File: src/rtl/pipeline_hazard_ctrl_pkg.sv
// Shared types for the hazard controller: FSM state, PC-select codes and the stall/flush bundle.
// Latency: n/a (types and a pure helper function only).
// Backpressure: n/a.
package pipeline_hazard_ctrl_pkg;

   typedef enum logic [1:0] {
      RUN      = 2'd0,
      MEM_WAIT = 2'd1,
      TRAP     = 2'd2
   } type_hz_state_e;

   localparam logic [1:0] PC_SEL_PC4  = 2'd0;
   localparam logic [1:0] PC_SEL_BR   = 2'd1;
   localparam logic [1:0] PC_SEL_TRAP = 2'd2;
   localparam logic [1:0] PC_SEL_EPC  = 2'd3;

   // Pipeline-register control bundle driven toward the F and DE stages.
   typedef struct packed {
      logic       stall_f;
      logic       stall_de;
      logic       stall_mw;
      logic       flush_de;
      logic       flush_mw;
      logic [1:0] pc_sel;
   } type_hz_ctr_s;

   // x0 is hard-wired zero, so a write to it must never be forwarded.
   function automatic logic fwd_hit(input logic [4:0] rd, input logic reg_wr,
                                    input logic [4:0] rs, input logic rs_used);
      return reg_wr && (rd != 5'd0) && (rd == rs) && rs_used;
   endfunction

endpackage

File: src/rtl/pipeline_hazard_ctrl_fwd.sv
// MW->DE operand forwarding compares for both source operands.
// Latency: purely combinational, zero cycles.
// Backpressure: none; selects follow the DE/MW register contents.
// Ports: de_rs1/de_rs2 + *_used from DE, mw_rd/mw_reg_wr from MW; fwd_a/fwd_b selects.
module hz_fwd_unit
   import pipeline_hazard_ctrl_pkg::*;
(
   input  logic [4:0] de_rs1,
   input  logic [4:0] de_rs2,
   input  logic       de_rs1_used,
   input  logic       de_rs2_used,
   input  logic [4:0] mw_rd,
   input  logic       mw_reg_wr,
   output logic       fwd_a,
   output logic       fwd_b
);

   assign fwd_a = fwd_hit(mw_rd, mw_reg_wr, de_rs1, de_rs1_used);
   assign fwd_b = fwd_hit(mw_rd, mw_reg_wr, de_rs2, de_rs2_used);

endmodule

File: src/rtl/pipeline_hazard_ctrl.sv
// Central stall/flush/PC-select sequencer for the F / DE / MW pipeline, with mem timeout and precise traps.
// Latency: all controls are combinational in the cycle they apply; trap entry adds a one-cycle redirect slot.
// Backpressure: mem_ready low stalls F, DE and MW until completion or MEM_TIMEOUT low cycles (then bus_err).
// Ports: DE/MW hazard info and mem/irq status in; mem_req, stall_*/flush_*, fwd_a/b, pc_sel,
//        trap_take, bus_err pulses and a saturating stall_cnt out. rst is async active-low.
// MEM_TIMEOUT must be at least 2 (the first low cycle is spent entering MEM_WAIT).
module pipeline_hazard_ctrl
   import pipeline_hazard_ctrl_pkg::*;
#(
   parameter int MEM_TIMEOUT = 64,
   parameter int STALL_CNT_W = 32
) (
   input  logic                   clk,
   input  logic                   rst,
   input  logic [4:0]             de_rs1,
   input  logic [4:0]             de_rs2,
   input  logic                   de_rs1_used,
   input  logic                   de_rs2_used,
   input  logic                   de_mret,
   input  logic                   br_taken,
   input  logic [4:0]             mw_rd,
   input  logic                   mw_reg_wr,
   input  logic                   mw_mem_op,
   input  logic                   mem_ready,
   input  logic                   irq_pending,
   input  logic                   irq_en,
   output logic                   mem_req,
   output logic                   stall_f,
   output logic                   stall_de,
   output logic                   stall_mw,
   output logic                   flush_de,
   output logic                   flush_mw,
   output logic                   fwd_a,
   output logic                   fwd_b,
   output logic [1:0]             pc_sel,
   output logic                   trap_take,
   output logic                   bus_err,
   output logic [STALL_CNT_W-1:0] stall_cnt
);

   localparam int WC_W = $clog2(MEM_TIMEOUT + 1);

   type_hz_state_e   state_q, state_d;
   logic [WC_W-1:0]  wait_cnt_q, wait_cnt_d;
   logic [STALL_CNT_W-1:0] stall_cnt_q;

   type_hz_ctr_s ctr;
   logic         mem_req_c;
   logic         trap_take_c;
   logic         bus_err_c;
   logic         redirect_ok;
   logic         fwd_a_c;
   logic         fwd_b_c;

   hz_fwd_unit u_fwd (
      .de_rs1      (de_rs1),
      .de_rs2      (de_rs2),
      .de_rs1_used (de_rs1_used),
      .de_rs2_used (de_rs2_used),
      .mw_rd       (mw_rd),
      .mw_reg_wr   (mw_reg_wr),
      .fwd_a       (fwd_a_c),
      .fwd_b       (fwd_b_c)
   );

   always_ff @(posedge clk or negedge rst) begin
      if (!rst) begin
         state_q    <= RUN;
         wait_cnt_q <= '0;
      end else begin
         state_q    <= state_d;
         wait_cnt_q <= wait_cnt_d;
      end
   end

   always_comb begin
      state_d     = state_q;
      wait_cnt_d  = wait_cnt_q;
      ctr         = '0;
      ctr.pc_sel  = PC_SEL_PC4;
      mem_req_c   = 1'b0;
      trap_take_c = 1'b0;
      bus_err_c   = 1'b0;
      redirect_ok = 1'b0;

      case (state_q)
         RUN: begin
            mem_req_c = mw_mem_op;
            if (mw_mem_op && !mem_ready) begin
               // Stall in the very cycle the access misses; the counter
               // already accounts for this first low cycle.
               ctr.stall_f  = 1'b1;
               ctr.stall_de = 1'b1;
               ctr.stall_mw = 1'b1;
               wait_cnt_d   = WC_W'(1);
               state_d      = MEM_WAIT;
            end else begin
               redirect_ok = 1'b1;
            end
         end
         MEM_WAIT: begin
            mem_req_c = mw_mem_op;
            if (mem_ready) begin
               // Pipeline advances this cycle, so a branch/mret/irq seen now
               // must be honoured or it would be lost.
               wait_cnt_d  = '0;
               state_d     = RUN;
               redirect_ok = 1'b1;
            end else if (wait_cnt_q == WC_W'(MEM_TIMEOUT - 1)) begin
               // This is low cycle number MEM_TIMEOUT: abandon the access,
               // kill the younger DE instruction and vector to the handler.
               bus_err_c    = 1'b1;
               ctr.flush_mw = 1'b1;
               ctr.pc_sel   = PC_SEL_TRAP;
               wait_cnt_d   = '0;
               state_d      = TRAP;
            end else begin
               ctr.stall_f  = 1'b1;
               ctr.stall_de = 1'b1;
               ctr.stall_mw = 1'b1;
               wait_cnt_d   = wait_cnt_q + WC_W'(1);
            end
         end
         TRAP: begin
            // Discard whatever was fetched while the PC was being redirected.
            ctr.flush_de = 1'b1;
            state_d      = RUN;
         end
         default: begin
            state_d = RUN;
         end
      endcase

      if (redirect_ok) begin
         if (irq_pending && irq_en) begin
            trap_take_c  = 1'b1;
            ctr.pc_sel   = PC_SEL_TRAP;
            ctr.flush_de = 1'b1;
            state_d      = TRAP;
         end else if (de_mret) begin
            ctr.pc_sel   = PC_SEL_EPC;
            ctr.flush_de = 1'b1;
         end else if (br_taken) begin
            ctr.pc_sel   = PC_SEL_BR;
            ctr.flush_de = 1'b1;
         end
      end
   end

   always_ff @(posedge clk or negedge rst) begin
      if (!rst) begin
         stall_cnt_q <= '0;
      end else if (ctr.stall_f && (stall_cnt_q != '1)) begin
         stall_cnt_q <= stall_cnt_q + STALL_CNT_W'(1);
      end
   end

   // Every output is held at zero while reset is asserted, independent of
   // the data-path inputs, so downstream sees a quiet pipeline immediately.
   assign mem_req   = rst & mem_req_c;
   assign stall_f   = rst & ctr.stall_f;
   assign stall_de  = rst & ctr.stall_de;
   assign stall_mw  = rst & ctr.stall_mw;
   assign flush_de  = rst & ctr.flush_de;
   assign flush_mw  = rst & ctr.flush_mw;
   assign fwd_a     = rst & fwd_a_c;
   assign fwd_b     = rst & fwd_b_c;
   assign pc_sel    = rst ? ctr.pc_sel : PC_SEL_PC4;
   assign trap_take = rst & trap_take_c;
   assign bus_err   = rst & bus_err_c;
   assign stall_cnt = stall_cnt_q;

endmodule
File: config.mk
export PLATFORM = asap7
export DESIGN_NAME = pipeline_hazard_ctrl
export DESIGN_NICKNAME = d
export VERILOG_FILES = /design/src/rtl/pipeline_hazard_ctrl_pkg.sv /design/src/rtl/pipeline_hazard_ctrl_fwd.sv /design/src/rtl/pipeline_hazard_ctrl.sv
export SDC_FILE = /design/constraint.sdc
export NUM_CORES = 1
export LEC_CHECK = 0
export CAP_MARGIN = 0
export CORE_MARGIN = 1
export CORE_UTILIZATION = 63
export CORNER = TC
export CTS_CLUSTER_DIAMETER = 30
export DETAILED_ROUTE_END_ITERATION = 8
export DONT_BUFFER_PORTS = 1
export GPL_TIMING_DRIVEN = 0
export HOLD_SLACK_MARGIN = 8.0
export PLACE_DENSITY_LB_ADDON = 0.1
export SLEW_MARGIN = 30
export SYNTH_ARGS = -nofsm -noshare
export SYNTH_HDL_FRONTEND = slang
export SYNTH_SLANG_ARGS = --single-unit
File: constraint.sdc
# times in ps, capacitances in fF
create_clock -name clk -period 420 [get_ports clk]
set_clock_uncertainty 10 [all_clocks]
set_input_delay 84 -clock clk [delete_from_list [all_inputs] [get_ports clk]]
set_output_delay 84 -clock clk [all_outputs]
set_load 10 [all_outputs]
==> out/qor.yml, run 1 <==
antenna_left: 0
period_needed_ps: 417
fin_cells: 348
cts.clk_slew.worst_paths_ps: 38
drt_pass1_iterations: 4
grt_use_total_pct: 8.59
core_area_sq_um: 53.5
cts_buffer_depth: 2
wl_per_cell_microns: 1.74
synth.cell_area_sq_um: 34.5
end_kind: "output port"
hold_violations: 0
cp-start-kind: "flip-flop"
max_stage_delay_ps: 68
die_w_microns: 9.40
final_max_slew_viol_count: 0
relSlewSlack_pct: 42.6
critPathSlowestCell: "DFFASRHQNx1"
synth.distinct_cells: 26
port_buffers: 0
drt_iter0_drc: 26
power.leakage_nw: 29.6
cp-startpoint: "wait_cnt_q[1]"
htreeDepth: 2
comb_power_share_pct: 37.8
grt_pass1_wl_microns: 971
critPathMaxFanout: 4
cp.depth: 6
cts_tree: "built"
p_int_mw: 0.189
final_util_pct: 74.9
clkPwrFrac_pct: 23.4
power_density_nw_per_um2: 8000
pin_count: 70
fp.dieH_microns: 9.40
rsz0062_at_grt: "yes"
fp-row-count: 27
crit_end: "stall_mw"
cp_data_arrival_time_ps: 323
maxCapViolCount: 0
gr-total-overflow: 0
placed_area_sq_um: 37.8
min_path_cells: 2
first_global_vias: 2127
hp-class: "input pin to flip-flop"
ys_ff_latch: 41
final_area_sq_um: 40.1
finalCritPeriodShare_pct: 99.2
drc: 0
area.growth.synth_to_final_pct: 16.3
crit_chain: "OR3x1 -> OR5x1 -> OAI21x1 -> INVx2 -> AND2x6 -> BUFx12f"
insertion_delay_ps: 55
criticalPathCategory: "flip-flop to output port"
rr_worst_depth: 7
dp_hpwl_microns: 455
m3_length_microns: 286
clockRootBuffer: "BUFx2"
ys_seq_area_share_pct: 45.1
r2r-end: "stall_cnt[29]"
status: "complete, no violations"
p_sw_share_pct: 41.2
path_buf_inv: 2
synth_warnings: 1
start_util_pct: 64.4
fmax_ghz: 2.40
nets: 319
syn_inst: 237
wl_microns: 606
ir_drop_uv: 2300
cp_top_family: "simple AND/OR/NAND/NOR gates"
r2r-start: "stall_cnt[0]"
timing.setup.tns_ps: 0
avgViaCountPerCell: 6.69
grt_max_degree: 42
gp_congestion: 0.553
wl_m4_microns: 80
reg2reg_slack_ps: 15
cts.sinks: 41
dieArea_sq_um: 88.3
diodes: 0
wl_m2_microns: 211
dp_slack_ps: -11.6
drive_gt1_share_pct: 26.9
dp.cells: 331
required_ps: 326
tightest_slew_ps: 184
syn_avg_cell_area_sq_um: 0.145
setup_violations: 0
fin_ws_ps: 3.41
nFillCells: 288
vias: 2327
cts_buffers: 5
switchingPower_mw: 0.132
pwr-share-seq_pct: 38.8
[cells by family after synthesis]
| logic type | after synthesis | share of synthesized area, % |
|---|---|---|
| AND/OR/NAND/NOR | 84 | 23.3 |
| XOR/XNOR | 29 | 13.6 |
| buffers and inverters | 44 | 6.26 |
| flip-flops | 41 | 45.1 |
| other | 1 | 0.127 |
| AO/OA/AOI/OAI | 38 | 11.6 |
[power by group through the flow]
stage / combinational [mW] / clock [mW] / sequential [mW]
5_1_grt: 0.125 / 0.0790 / 0.126
2_1_floorplan: 0.102 / 0 / 0.128
4_1_cts: 0.117 / 0.0752 / 0.124
6_report: 0.121 / 0.0751 / 0.124
3_5_place_dp: 0.107 / 0 / 0.130
3_3_place_gp: 0.105 / 0 / 0.130
[worst register-to-register path: stages, from the launching register on]
cell and delay, ps:
DFFASRHQNx1 82, OR4x2 62, OR2x2 32, OR5x1 61, OR4x1 51, BUFx6f 27
OR4x1 44, XNOR2x1 15
[cells in the mapped netlist]
| master | count | area (sq um) |
|---|---|---|
| DFFASRHQNx1 | 41 | 15.5 |
| INVx1 | 39 | 1.71 |
| XNOR2x2 | 27 | 4.33 |
| OR3x1 | 18 | 1.57 |
| AND2x2 | 11 | 0.962 |
| AO21x1 | 11 | 0.962 |
| NOR2x1 | 11 | 0.962 |
| OR4x1 | 11 | 1.12 |
| OA21x2 | 10 | 1.02 |
| AND3x1 | 9 | 0.787 |
| OAI21x1 | 9 | 1.05 |
| AOI21x1 | 6 | 0.700 |
| OR2x2 | 6 | 0.525 |
| OR5x1 | 6 | 0.700 |
| AND4x1 | 5 | 0.510 |
| BUFx2 | 3 | 0.219 |
| NOR3x1 | 3 | 0.481 |
| NAND2x1 | 2 | 0.175 |
| XNOR2x1 | 2 | 0.350 |
| AND5x1 | 1 | 0.117 |
| AOI22x1 | 1 | 0.146 |
| BUFx3 | 1 | 0.0875 |
| BUFx6f | 1 | 0.146 |
| OA211x2 | 1 | 0.117 |
| OR4x2 | 1 | 0.117 |
| TIEHIx1 | 1 | 0.0437 |
[sequential cells by signal, indices dropped and copies added (netlist names)]
name and flops:
stall_cnt 32, state_q 2, wait_cnt_q 7
[stage by stage]
step | hold slack (ps) | total power [mW]
final | 36.3 | 0.321
after global routing | 35.5 | 0.330
after CTS | 37.8 | 0.317
after detailed placement | 49.0 | 0.237
after global placement | 48.6 | 0.235
after floorplan | 47.0 | 0.230
[per-layer routing]
layer  part of all wire (%)  track usage, %  up-vias
M1                        -               -      858
M7                        0               0        -
M6                        0               0        0
M4                       13            4.29       33
M3                       47            16.7      165
M5                      4.5            2.63        0
M2                       35            18.6     1271
[layout by cell type, fill, tap and decap left out, types with 3 or more instances in the layout]
| cell | instances |
|---|---|
| AO21x1 | 11 |
| OR5x1 | 6 |
| OR3x1 | 18 |
| AND3x1 | 9 |
| DFFASRHQNx1 | 41 |
| AND2x2 | 9 |
| BUFx2 | 6 |
| NOR2x1 | 11 |
| OA21x2 | 10 |
| OAI21x1 | 9 |
| XNOR2x2 | 27 |
| AOI21x1 | 6 |
| BUFx3 | 9 |
| AND4x1 | 5 |
| INVx1 | 38 |
| OR4x1 | 11 |
| TIEHIx1 | 41 |
| NOR3x1 | 3 |
| OR2x2 | 6 |
[worst min-delay path by stage]
stage,from,endpoint,slack (ps)
after detailed placement,wait_cnt_q[6],wait_cnt_q[6],49
after floorplan,wait_cnt_q[6],wait_cnt_q[6],47
after global placement,wait_cnt_q[6],wait_cnt_q[6],49
final,irq_pending,state_q[1],36
after CTS,irq_pending,state_q[1],38
after global routing,irq_pending,state_q[1],36
[cell type report]
| class | count | area [sq um] | area share (%) |
|---|---|---|---|
| Multi-Input combinational cell | 151 | 16.9 | 42.1 |
| Sequential cell | 41 | 15.5 | 38.8 |
| Tie cell | 41 | 1.79 | 4.47 |
| Inverter | 39 | 1.72 | 4.29 |
| Tap cell | 54 | 1.57 | 3.93 |
| Clock buffer | 8 | 0.919 | 2.29 |
| Buffer | 5 | 0.904 | 2.26 |
| Timing Repair Buffer | 9 | 0.773 | 1.93 |
[what timing repair did]
item | CTS | global route
hold endpoints to repair | 41 | 0
pin swaps | 2 | 4
hold buffers | 1 | 0
setup buffers | 5 | 3
setup endpoints to repair | 5 | 3
cloned | 0 | 0
resized for setup | 6 | 9
No activity file was read; power rests on OpenSTA's default activity.
==> run 2, diff against run 1 <==
Settings changed: CORE_ASPECT_RATIO set to 0.5, GPL_ROUTABILITY_DRIVEN set to 0.
==> out/qor.yml, run 2 (same netlist as run 1, synthesis figures left out) <==
antenna_left: 0
diodes: 0
finalCritPeriodShare_pct: 98.5
fin_ws_ps: 6.26
avgViaCountPerCell: 7.02
drt_iter0_drc: 76
grt_use_m2_pct: 18.5
status: "complete, no violations"
use_m3_pct: 17.5
grt_use_total_pct: 8.73
largest_reg_flops: 32
grt_pass1_wl_microns: 1000
drive_gt1_share_pct: 26.1
power_density_nw_per_um2: 7790
cts_buffer_depth: 2
drc: 0
dp.cells: 315
rsz0062_at_grt: "yes"
final_max_slew_viol_count: 0
grt-busiest-layer: "M2"
drt_pass1_iterations: 3
dieArea_sq_um: 90.1
criticalPathCategory: "flip-flop to output port"
vias: 2310
cts_buffers: 5
dp_hpwl_microns: 473
m4_usage_pct: 4.62
wl_per_cell_microns: 1.88
relSlewSlack_pct: 41.2
nets: 317
power.leakage_nw: 28.2
insertion_delay_ps: 54
fp.dieH_microns: 7.23
hp-class: "input pin to flip-flop"
maxCapViolCount: 0
core_area_sq_um: 53.5
cts_tree: "built"
pin_count: 70
end_kind: "output port"
fin_cells: 329
required_ps: 326
period_needed_ps: 414
layout_common_cells: "DFFASRHQNx1, TIEHIx1, INVx1"
dp_slack_ps: -15.1
cp_data_arrival_time_ps: 320
final_util_pct: 72.8
clockRootBuffer: "BUFx2"
area.growth.synth_to_final_pct: 12.9
cts.clk_slew.worst_paths_ps: 34
port_buffers: 0
setup_violations: 0
first_global_vias: 2163
critPathMaxFanout: 4
die_w_microns: 12.5
htreeDepth: 2
cp-start-kind: "flip-flop"
gr-total-overflow: 0
wl_microns: 618
cts.sinks: 41
nFillCells: 274
fin_hold_ws_ps: 37.8
ir_drop_uv: 3360
start_util_pct: 64.4
hold_violations: 0
fmax_ghz: 2.42
tightest_slew_ps: 188
fp-row-count: 19
grt_max_degree: 42
timing.setup.tns_ps: 0
[run 2: critical path, cell delays in order (launching register included)]
cell and delay (ps):
DFFASRHQNx1 69, OR3x1 36, OR5x1 60, OAI21x1 23
INVx2 17, AND2x6 33, BUFx6f 27
[run 2: layout make-up]
cell class | count | area, sq um | area share, %
multi-input combinational | 151 | 16.9 | 43.3
sequential | 41 | 15.5 | 40.0
tie | 41 | 1.79 | 4.61
inverter | 39 | 1.72 | 4.42
tap | 38 | 1.11 | 2.85
buffer | 5 | 0.642 | 1.65
timing repair buffer | 7 | 0.598 | 1.54
clock buffer | 6 | 0.569 | 1.46
clock inverter | 1 | 0.0729 | 0.187
[run 2: path summary, 6_finish.rpt]
kind	from	end	slack [ps]	cells after the start
min in group asynchronous	rst	stall_cnt[17]	49	1
worst min-delay path	irq_pending	state_q[1]	38	2
max in group asynchronous	rst	stall_cnt[18]	307	1
worst max-delay path	wait_cnt_q[2]	stall_mw	6	6
worst max register to register	stall_cnt[0]	stall_cnt[29]	19	7
worst min register to register	wait_cnt_q[6]	wait_cnt_q[6]	47	1
[run 2: report_power, final]
| group | total, mW | switching, mW | leakage, nW | internal [mW] |
|---|---|---|---|---|
| sequential | 0.125 | 0.0155 | 7.05 | 0.109 |
| clock | 0.0596 | 0.0364 | 0.725 | 0.0231 |
| combinational | 0.118 | 0.0789 | 20.5 | 0.0394 |
[run 2: metrics by stage]
| step | total power, mW | instance area [sq um] |
|---|---|---|
| final | 0.303 | 38.9 |
| after global routing | 0.312 | 38.9 |
| after CTS | 0.303 | 38.6 |
| after detailed placement | 0.237 | 37.3 |
| after global placement | 0.235 | 37.3 |
| after floorplan | 0.230 | 36.2 |
[run 2: repair_timing]
item,4_1_cts,5_1_grt
endpoints found under the setup margin,5,3
endpoints found under the hold margin,41,0
setup buffers,5,1
hold buffers,1,0
pin swaps,3,2
gates resized for setup,7,5
[run 2: layer usage]
layer	vias to the layer above	wire length, microns
M7	-	0
M4	40	91
M6	0	0
M5	0	32
M3	169	289
M2	1248	204
M1	853	-
